[config.mk]
export PLATFORM = asap7
export DESIGN_NAME = sparc_windowed_regfile
export DESIGN_NICKNAME = d
export VERILOG_FILES = /design/src/rtl/regfile_pkg.sv /design/src/rtl/regfile_addr_map.sv /design/src/rtl/sparc_windowed_regfile.sv
export SDC_FILE = /design/constraint.sdc
export NUM_CORES = 2
export LEC_CHECK = 0
export BUFFER_PORTS_ARGS = -buffer_cell BUFx2_ASAP7_75t_R
export CORE_MARGIN = 1
export CORE_UTILIZATION = 62
export CORNER = WC
export DETAILED_ROUTE_END_ITERATION = 6
export HOLD_SLACK_MARGIN = 2.0
export PLACE_DENSITY = 0.81
export REMOVE_ABC_BUFFERS = 1
export SLEW_MARGIN = 15
export SYNTH_ARGS = -nofsm -noshare
export SYNTH_HDL_FRONTEND = slang
export SYNTH_SLANG_ARGS = --single-unit
[constraint.sdc]
# times in ps, capacitances in fF
create_clock -name clk -period 790 [get_ports clk]
set_input_delay 158 -clock clk [delete_from_list [all_inputs] [get_ports clk]]
set_output_delay 158 -clock clk [all_outputs]
set_load 2 [all_outputs]
[src/rtl/regfile_pkg.sv]
// regfile_pkg: shared sizes and the physical register index type for the windowed register file
package regfile_pkg;
    localparam int DATA_WIDTH  = 32;
    localparam int NUM_GLOBALS = 8;
    localparam int WIN_STRIDE  = 16;
    localparam int NWINDOWS    = 4;
    localparam int CWP_W       = $clog2(NWINDOWS);
    localparam int PHYS_REGS   = NUM_GLOBALS + WIN_STRIDE * NWINDOWS;
    typedef logic [6:0] phys_t;
endpackage

[src/rtl/regfile_addr_map.sv]
// regfile_addr_map: maps (window, logical register) to a physical register index
module regfile_addr_map
    import regfile_pkg::*;
(
    input  logic [CWP_W-1:0] cwp,
    input  logic [4:0]       r,
    output phys_t            phys
);
    logic [CWP_W-1:0] cwp_next;
    assign cwp_next = cwp + 1'b1;
    assign phys = r[4:3] == 2'd0 ? phys_t'(r) :
                  r[4:3] == 2'd3 ? phys_t'({cwp_next, 4'b0}) + phys_t'(r) - phys_t'(WIN_STRIDE) :
                                   phys_t'({cwp, 4'b0}) + phys_t'(r);
endmodule

[src/rtl/sparc_windowed_regfile.sv]
// sparc_windowed_regfile: 72-entry windowed register file, two combinational reads, one clocked write
module sparc_windowed_regfile
    import regfile_pkg::*;
(
    input  logic                  clk,
    input  logic                  reset,
    input  logic [DATA_WIDTH-1:0] rin,
    input  logic [CWP_W-1:0]      cwp,
    input  logic [4:0]            ra,
    input  logic [4:0]            rb,
    input  logic [4:0]            rc,
    input  logic                  rfe,
    output logic [DATA_WIDTH-1:0] aout,
    output logic [DATA_WIDTH-1:0] bout
);
    logic [DATA_WIDTH-1:0] regs [PHYS_REGS];
    phys_t pa, pb, pc;
    regfile_addr_map u_map_a (.cwp(cwp), .r(ra), .phys(pa));
    regfile_addr_map u_map_b (.cwp(cwp), .r(rb), .phys(pb));
    regfile_addr_map u_map_c (.cwp(cwp), .r(rc), .phys(pc));
    always_ff @(posedge clk) begin
        if (reset) begin
            for (int i = 0; i < PHYS_REGS; i++) regs[i] <= '0;
        end else if (!rfe) begin
            regs[pc] <= rin;
        end
    end
    assign aout = regs[pa];
    assign bout = regs[pb];
endmodule

[asap7_excerpts/config.mk]
# Some lines of asap7/config.mk
# A value set with ?= is a default, which the design's own settings replace.
export DONT_USE_CELLS          = *x1p*_ASAP7* *xp*_ASAP7*
export DONT_USE_CELLS          += SDF* ICG*
export IO_PLACER_H             ?= M4
export IO_PLACER_V             ?= M5
export MIN_ROUTING_LAYER       ?= M2
export MIN_CLK_ROUTING_LAYER   ?= M4
export MAX_ROUTING_LAYER       ?= M7
[asap7_excerpts/tech.lef]
# Some lines of asap7/lef/asap7_tech_1x_201209.lef
LAYER M1
  TYPE ROUTING ;
  DIRECTION VERTICAL ;
  PITCH 0.036 ;
  WIDTH 0.018 ;
END M1
LAYER M2
  TYPE ROUTING ;
  DIRECTION HORIZONTAL ;
  WIDTH 0.018 ;
  PITCH 0.045 0.036 ;
END M2
LAYER M3
  TYPE ROUTING ;
  DIRECTION VERTICAL ;
  PITCH 0.036 ;
  WIDTH 0.018 ;
END M3
LAYER M4
  TYPE ROUTING ;
  DIRECTION HORIZONTAL ;
  PITCH 0.048 ;
  WIDTH 0.024 ;
END M4
LAYER M5
  TYPE ROUTING ;
  DIRECTION VERTICAL ;
  PITCH 0.048 ;
  WIDTH 0.024 ;
END M5
LAYER M6
  TYPE ROUTING ;
  DIRECTION HORIZONTAL ;
  PITCH 0.064 ;
  WIDTH 0.032 ;
END M6
LAYER M7
  TYPE ROUTING ;
  DIRECTION VERTICAL ;
  PITCH 0.064 ;
  WIDTH 0.032 ;
  TYPE ROUTING ;
  DIRECTION VERTICAL ;
END M7
# Some lines of asap7/lef/asap7sc7p5t_28_R_1x_220121a.lef
SITE asap7sc7p5t
  CLASS CORE ;
  SIZE 0.054 BY 0.270 ;
END asap7sc7p5t
[asap7_excerpts/setRC.tcl]
# Some lines of asap7/setRC.tcl
# Resistance in kohm and capacitance in fF, per um of wire. Final timing uses extracted values instead.
set_layer_rc -layer M2 -resistance 4.62311E-02 -capacitance 1.84542E-01
set_layer_rc -layer M3 -resistance 3.63251E-02 -capacitance 1.53955E-01
set_layer_rc -layer M4 -resistance 2.03083E-02 -capacitance 1.89434E-01
set_layer_rc -layer M5 -resistance 1.93005E-02 -capacitance 1.71593E-01
set_layer_rc -layer M6 -resistance 1.18619E-02 -capacitance 1.76146E-01
set_layer_rc -layer M7 -resistance 1.25311E-02 -capacitance 1.47030E-01
set_wire_rc -signal -resistance 3.23151E-02 -capacitance 1.73323E-01
set_wire_rc -clock -resistance 5.13971E-02 -capacitance 1.44549E-01
[asap7_excerpts/cells.lib]
/* Parts of the Liberty data used for synthesis and timing (excerpt, values as in the source).
   Cells: for some kinds of gate, the type with the most total area after synthesis. Some cells of
   the worst setup path after synthesis are included. Delay tables are given for some arcs of that
   path. Of an arc's conditions, only those that set its delay on the path are kept. Units and
   nominal conditions, the same in each file, are given once. Everything else is left out. */
/* asap7/lib/NLDM/asap7sc7p5t_AO_RVT_SS_nldm_211120.lib.gz */
library (asap7sc7p5t_AO_RVT_SS_nldm_211120) {
  delay_model : table_lookup;
  capacitive_load_unit (1,ff);
  leakage_power_unit : "1pW";
  time_unit : "1ps";
  voltage_unit : "1V";
  input_threshold_pct_fall : 50;
  input_threshold_pct_rise : 50;
  nom_temperature : 100;
  nom_voltage : 0.63;
  output_threshold_pct_fall : 50;
  output_threshold_pct_rise : 50;
  slew_lower_threshold_pct_fall : 10;
  slew_lower_threshold_pct_rise : 10;
  slew_upper_threshold_pct_fall : 90;
  slew_upper_threshold_pct_rise : 90;
  operating_conditions (PVT_0P63V_100C) {
    process : 1;
    temperature : 100;
    voltage : 0.63;
  }
  lu_table_template (delay_template_7x7_x1) {
    variable_1 : input_net_transition;
    variable_2 : total_output_net_capacitance;
  }
  cell (AO32x1_ASAP7_75t_R) {
    area : 0.11664;
    pin (Y) {
      direction : output;
      function : "(A1 * A2 * A3) + (B1 * B2)";
      timing () {
        related_pin : "A3";
        timing_sense : positive_unate;
        timing_type : combinational;
        when : "(A1 * A2 * B1 * !B2)";
        cell_fall (delay_template_7x7_x1) {
          index_1 ("5, 10, 20, 40, 80, 160, 320");
          index_2 ("0.72, 1.44, 2.88, 5.76, 11.52, 23.04, 46.08");
          values ( \
            "44.4939, 49.8004, 58.4965, 73.722, 102.257, 158.285, 269.835", \
            "45.9461, 51.251, 59.9809, 75.2034, 103.741, 159.765, 271.318", \
            "48.4796, 53.771, 62.5539, 77.7741, 106.299, 162.331, 273.888", \
            "53.504, 58.8017, 67.57, 82.8114, 111.348, 167.387, 278.94", \
            "62.8079, 68.22, 76.9669, 92.2749, 120.799, 176.807, 288.352", \
            "76.1935, 81.9208, 91.1528, 106.802, 135.668, 191.775, 303.288", \
            "96.0535, 102.379, 112.27, 128.566, 157.689, 214.072, 325.856" \
          );
        }
      }
    }
    pin (A1) {
      direction : input;
      capacitance : 0.466978;
      rise_capacitance : 0.464106;
      fall_capacitance : 0.466978;
    }
    pin (A2) {
      direction : input;
      capacitance : 0.382854;
      rise_capacitance : 0.382854;
      fall_capacitance : 0.380172;
    }
    pin (A3) {
      direction : input;
      capacitance : 0.431154;
      rise_capacitance : 0.431154;
      fall_capacitance : 0.427334;
    }
    pin (B1) {
      direction : input;
      capacitance : 0.415392;
      rise_capacitance : 0.415392;
      fall_capacitance : 0.415157;
    }
    pin (B2) {
      direction : input;
      capacitance : 0.373094;
      rise_capacitance : 0.373094;
      fall_capacitance : 0.368904;
    }
  }
}
/* asap7/lib/NLDM/asap7sc7p5t_INVBUF_RVT_SS_nldm_220122.lib.gz */
library (asap7sc7p5t_INVBUF_RVT_SS_nldm_211120) {
  lu_table_template (delay_template_7x7_x1) {
    variable_1 : input_net_transition;
    variable_2 : total_output_net_capacitance;
  }
  cell (BUFx6f_ASAP7_75t_R) {
    area : 0.1458;
    pin (Y) {
      direction : output;
      function : "A";
      timing () {
        related_pin : "A";
        timing_sense : positive_unate;
        timing_type : combinational;
        cell_fall (delay_template_7x7_x1) {
          index_1 ("5, 10, 20, 40, 80, 160, 320");
          index_2 ("2.88, 5.76, 11.52, 23.04, 46.08, 92.16, 184.32");
          values ( \
            "23.4347, 26.8166, 32.4494, 42.4492, 61.4884, 99.0754, 174.014", \
            "25.3251, 28.6431, 34.2268, 44.2316, 63.2571, 100.827, 175.808", \
            "28.8082, 32.1925, 37.8381, 47.8333, 66.8814, 104.484, 179.415", \
            "35.6888, 39.0962, 44.7122, 54.6717, 73.7153, 111.175, 186.126", \
            "45.8207, 49.4843, 55.4354, 65.6246, 84.6795, 122.125, 197.015", \
            "59.1864, 63.2342, 69.599, 80.1976, 99.4632, 136.81, 211.456", \
            "76.2117, 80.7925, 87.8708, 99.0524, 118.571, 156.154, 230.7" \
          );
        }
      }
    }
    pin (A) {
      direction : input;
      capacitance : 1.11924;
      rise_capacitance : 1.11924;
      fall_capacitance : 1.11802;
    }
  }
}
/* asap7/lib/NLDM/asap7sc7p5t_OA_RVT_SS_nldm_211120.lib.gz */
library (asap7sc7p5t_OA_RVT_SS_nldm_211120) {
  cell (OAI21x1_ASAP7_75t_R) {
    area : 0.11664;
    leakage_power () {
      value : 1909.21;
    }
    pin (Y) {
      direction : output;
      function : "(!A1 * !A2) + (!B)";
    }
    pin (A1) {
      direction : input;
      capacitance : 1.02824;
      rise_capacitance : 1.02824;
      fall_capacitance : 1.01848;
    }
    pin (A2) {
      direction : input;
      capacitance : 0.874367;
      rise_capacitance : 0.874367;
      fall_capacitance : 0.872499;
    }
    pin (B) {
      direction : input;
      capacitance : 1.16756;
      rise_capacitance : 1.16664;
      fall_capacitance : 1.16756;
    }
  }
}
/* asap7/lib/NLDM/asap7sc7p5t_SEQ_RVT_SS_nldm_220123.lib */
library (asap7sc7p5t_SEQ_RVT_SS_nldm_220123) {
  cell (DFFHQNx1_ASAP7_75t_R) {
    area : 0.2916;
    leakage_power () {
      value : 3148.24;
    }
    pin (QN) {
      direction : output;
      function : "IQN";
    }
    pin (CLK) {
      direction : input;
      capacitance : 0.446638;
      rise_capacitance : 0.446567;
      fall_capacitance : 0.446638;
    }
    pin (D) {
      direction : input;
      capacitance : 0.524726;
      rise_capacitance : 0.524726;
      fall_capacitance : 0.518657;
    }
    ff (IQN,IQNN) {
      clocked_on : "CLK";
      next_state : "!D";
    }
  }
}
/* asap7/lib/NLDM/asap7sc7p5t_SIMPLE_RVT_SS_nldm_211120.lib.gz */
library (asap7sc7p5t_SIMPLE_RVT_SS_nldm_211120) {
  lu_table_template (delay_template_7x7_x1) {
    variable_1 : input_net_transition;
    variable_2 : total_output_net_capacitance;
  }
  cell (NAND2x1_ASAP7_75t_R) {
    area : 0.08748;
    leakage_power () {
      value : 1019.9;
    }
    pin (Y) {
      direction : output;
      function : "(!A) + (!B)";
    }
    pin (A) {
      direction : input;
      capacitance : 0.924899;
      rise_capacitance : 0.924899;
      fall_capacitance : 0.89242;
    }
    pin (B) {
      direction : input;
      capacitance : 0.924444;
      rise_capacitance : 0.924352;
      fall_capacitance : 0.924444;
    }
  }
  cell (OR3x1_ASAP7_75t_R) {
    area : 0.08748;
    pin (Y) {
      direction : output;
      function : "(A) + (B) + (C)";
      timing () {
        related_pin : "C";
        timing_sense : positive_unate;
        timing_type : combinational;
        cell_fall (delay_template_7x7_x1) {
          index_1 ("5, 10, 20, 40, 80, 160, 320");
          index_2 ("0.72, 1.44, 2.88, 5.76, 11.52, 23.04, 46.08");
          values ( \
            "43.1336, 48.6578, 57.6897, 73.1781, 101.795, 157.706, 269.092", \
            "44.2832, 49.8127, 58.8612, 74.3498, 102.966, 158.86, 270.26", \
            "46.2898, 51.8108, 60.8392, 76.32, 104.954, 160.882, 272.265", \
            "49.9615, 55.4759, 64.4735, 79.9924, 108.598, 164.506, 275.89", \
            "55.8616, 61.5917, 70.8082, 86.4769, 115.17, 171.063, 282.463", \
            "63.9555, 70.0792, 79.7669, 95.8531, 124.937, 181.136, 292.48", \
            "75.9836, 82.5547, 92.858, 109.67, 139.301, 195.703, 307.468" \
          );
        }
      }
    }
    pin (A) {
      direction : input;
      capacitance : 0.549179;
      rise_capacitance : 0.549179;
      fall_capacitance : 0.548439;
    }
    pin (B) {
      direction : input;
      capacitance : 0.510903;
      rise_capacitance : 0.504309;
      fall_capacitance : 0.510903;
    }
    pin (C) {
      direction : input;
      capacitance : 0.511424;
      rise_capacitance : 0.50249;
      fall_capacitance : 0.511424;
    }
  }
}
# The excerpt's cells in the synthesized netlist
# synth_cells_by_type
cell	count	total_area_um2
DFFHQNx1	2304	671.846
OAI21x1	2205	257.191
NAND2x1	1995	174.523
OR3x1	859	75.145
BUFx6f	17	2.479
AO32x1	20	2.333
other types (32)	9555	864.157
all cells	16955	2047.674

# Slew, load and delay along the worst setup path after synthesis
# No wires, ideal clock.
# synth_path_start
kind	input port to output port
input_arrival_ps	158.0
# synth_path_arcs
cell	pins	edges	input_transition_ps	fanout	load_cap_fF	arc_delay_ps	out_arrival_ps
BUFx6f	A -> Y	fall -> fall	0.0	8	8.95	28.1	186.1
BUFx6f	A -> Y	fall -> fall	22.2	10	5.99	33.2	219.3
BUFx3	A -> Y	fall -> fall	17.5	10	6.73	39.9	259.2
BUFx3	A -> Y	fall -> fall	29.5	10	7.43	45.3	304.6
OA211x2	C -> Y	fall -> fall	31.9	1	0.51	60.6	365.2
OR3x1	C -> Y	fall -> fall	19.7	1	0.43	44.0	409.2
AO32x1	A3 -> Y	fall -> fall	16.0	1	0.51	45.9	455.1
OR3x1	C -> Y	fall -> fall	16.7	1	0.37	42.9	498.1
OA211x2	C -> Y	fall -> fall	15.4	1	0.59	55.0	553.0
BUFx3	A -> Y	fall -> fall	20.1	1	2.00	31.5	584.5
# synth_path_end
arrival_time_ps	584.5
required_ps	632.0
slack_ps	47.5

==> flow_metrics.py <==
metrics = {
    "power": {
        "irDropWorstVdd_uv": 2060,
        "leakage_nw": 33600,
        "cellPowerDensity_nw_per_um2": 2960,
    },
    "worst_setup_path": {
        "critPathMaxFanout": 14,
        "required_ps": 632,
        "cp.arrival_ps": 705,
        "startpoint_type": "primary input",
        "cpPeakStageDelay_ps": 61,
        "critical_path_class": "in -> out",
        "crit_top_cell": "BUFx6f",
        "cp-end-kind": "output pin",
        "crit_chain": "BUFx16f -> BUFx6f -> BUFx12f -> AND2x4 -> BUFx6f -> OA211x2 -> OR4x1 -> OA21x2 -> AO32x1 -> OA31x2 -> BUFx6f",
        "slowest_stage": "OR4x1",
    },
    "die": {
        "rows": 212,
        "initial_utilization": 0.623,
        "die-area_um2": 3540,
        "die_w_um": 59.5,
        "core_region_area_um2": 3290,
        "io-pin-count": 116,
        "die_y_um": 59.5,
    },
    "clock_network": {
        "cts_tree": "done",
        "numCtsBuffers": 138,
        "clock_sinks": 2304,
        "clock_path_buffers": 4,
        "clk_pin_slew_ps": 22,
        "cts_htree_levels": 4,
        "clock_latency_ps": 166,
        "cts_root_buf": "BUFx16f",
        "cts_hold_buf": 0,
    },
    "synthesis": {
        "syn_area_per_cell_um2": 0.121,
        "synth_cells": 16955,
        "synth_comb_area_leader": "compound AO/OA/AOI/OAI gates",
        "ys_ff_latch": 2304,
        "synthDistinctLibCells": 38,
        "synth_compound_area_frac": 0.409,
        "netlist_area_um2": 2050,
        "synth_fa_ha_area_frac": 0,
        "synthXorXnorAreaFrac": 0.000235,
        "yosysWarnings": 4,
        "synthSimpleGateAreaFrac": 0.161,
        "yosysSeqAreaShare": 0.328,
    },
    "global_routing": {
        "grt_pass1_vias": 139157,
        "grt_overflow": 0,
        "grt_max_degree": 78,
        "grt_usage": 0.211,
        "grt_pass1_wl_mm": 90.6,
    },
    "sta": {
        "period_minus_slack_ps": 863,
        "drv_slew": 0,
        "relSlewSlack": 0.0298,
        "finalSetupTns_ps": -3434,
        "skew_ps": 0,
        "fin_crit_sh": 1.09,
        "finalSetupViolations": 64,
        "rsz0062_at_grt": "true",
        "setup_ws_ps": -73.5,
        "hold_ws_ps": 63.2,
        "tightest_slew_ps": 310,
        "fmaxAchievable_mhz": 1160,
        "hold_viol": 0,
    },
    "cells_and_area": {
        "nets": 16894,
        "most-common-layout-cells": "OA21x2, DFFHQNx1, OAI21x1",
        "final_common_cell": "OA21x2",
        "regMostFlops": "regs",
        "ff_latch_area_um2": 672,
        "n_antenna_cell": 0,
        "num-fill-cells": 15868,
        "largest_reg_flops": 2304,
        "layout-drive-gt1-share": 0.408,
        "reg_top3": "regs x2304",
        "area_delta_synth_final_pct": 8.14,
        "multiInputGateArea_um2": 1170,
    },
    "drt": {
        "drt_first_pass_iters": 6,
        "drt_iter0_drc": 5195,
        "drc_errors": 0,
        "wl_per_cell_um": 3.80,
        "dr_total_vias": 172362,
        "wirelength_mm": 66.9,
        "ant_nets": 0,
        "avgViaCountPerCell": 9.80,
    },
    "placed_design": {
        "gp_congestion": 0.655,
        "preCtsSetupSlack_ps": -97.2,
        "io_buffers": 115,
        "hpwl_mm": 44.0,
    },
    "hold_path": {
        "hp-class": "in -> reg",
    },
    "outcome": {
        "outcome": "finished with violations",
        "failed_checks": "negative setup slack",
    },
    "job": {
        "drv_cap": 0,
    },
}
## timing repair
action / 4_1_cts / 5_1_grt
hold endpoints to repair: 0 / 0
endpoints found under the setup margin: 64 / 64
resized for setup: 421 / 521
cloned: 34 / 56
setup buffers: 52 / 98
pin swaps: 47 / 176
## report_power, final
group          switching, W  total (W)  internal (W)
Combinational      0.000590    0.00111      0.000498
Sequential        0.0000197    0.00278       0.00275
Clock               0.00103    0.00266       0.00162
Total               0.00164    0.00655       0.00488
## synth_stat cells (all sizes together)
cell | count | area [um2]
OA21 | 2366 | 241
DFFHQN | 2304 | 672
OAI21 | 2205 | 257
OA211 | 2101 | 245
NAND2 | 2003 | 176
BUF | 1961 | 148
INV | 1341 | 58.7
OR3 | 859 | 75.1
AO21 | 732 | 64.0
AND2 | 227 | 19.9
AND3 | 224 | 19.6
OR4 | 146 | 14.9
OR2 | 145 | 12.7
NOR2 | 85 | 7.44
AOI211 | 62 | 10.8
OA33 | 45 | 6.56
AOI21 | 44 | 5.13
AND4 | 30 | 3.06
AO32 | 20 | 2.33
AO221 | 13 | 1.90
OR5 | 13 | 1.52
OAI22 | 7 | 1.02
OA22 | 5 | 0.729
AO33 | 4 | 0.583
OA31 | 3 | 0.656
XOR2 | 3 | 0.481
AND5 | 2 | 0.233
NAND3 | 2 | 0.321
AO22 | 1 | 0.131
AO31 | 1 | 0.233
AOI22 | 1 | 0.146
## final timing paths
check | slack, ps | from | end | cells past startpoint
setup reg to reg | 570 | regs[55][1] | regs[55][1] | 3
hold reg to reg | 100 | regs[68][3] | regs[68][3] | 2
setup / recovery | -73 | ra[1] | aout[13] | 11
hold / removal | 63 | rin[12] | regs[48][12] | 2
## layer usage
layer,share of wire,track usage,wire length (um)
M5,0.049,0.0618,3310
M7,0.0013,0.00200,85
M4,0.22,0.106,14600
M2,0.27,0.453,17700
M6,0.0046,0.00291,311
M3,0.46,0.412,30800
## worst max-delay path: cells and delay by family
| family | cells | cell delay, ps |
|---|---|---|
| compound gates | 4 | 221 |
| buf+inv | 5 | 179 |
| simple gates | 2 | 103 |
## cells by family (layout without fill, tap and decap cells)
family / Yosys count / count (layout)
compound gates: 7610 / 7610
xor+xnor: 3 / 3
buf+inv: 3302 / 3289
flops: 2304 / 2304
simple gates: 3736 / 3737
## cell type report
type                       instances  share of cell area
tap                              638             0.00840
multi-input combinational      11350               0.529
clock buffer                     215              0.0329
inverter                        1341              0.0270
timing repair buffer            1705              0.0975
sequential                      2304               0.303
clock inverter                    26             0.00149
timing repair inverter             2            0.000138
## through the flow
| step | instances | cell area (um2) | utilization | power (W) |
|---|---|---|---|---|
| 2_1_floorplan | 14994 | 1900 | - | 0.00342 |
| 3_3_place_gp | 17094 | 2070 | 0.629 | 0.00384 |
| 3_5_place_dp | 17098 | 2070 | 0.629 | 0.00385 |
| 4_1_cts | 17425 | 2170 | 0.661 | 0.00643 |
| 5_1_grt | 17581 | 2210 | 0.674 | 0.00662 |
| 6_report | 17581 | 2210 | 0.674 | 0.00655 |
Note: power is estimated with default switching activity, not from simulation.
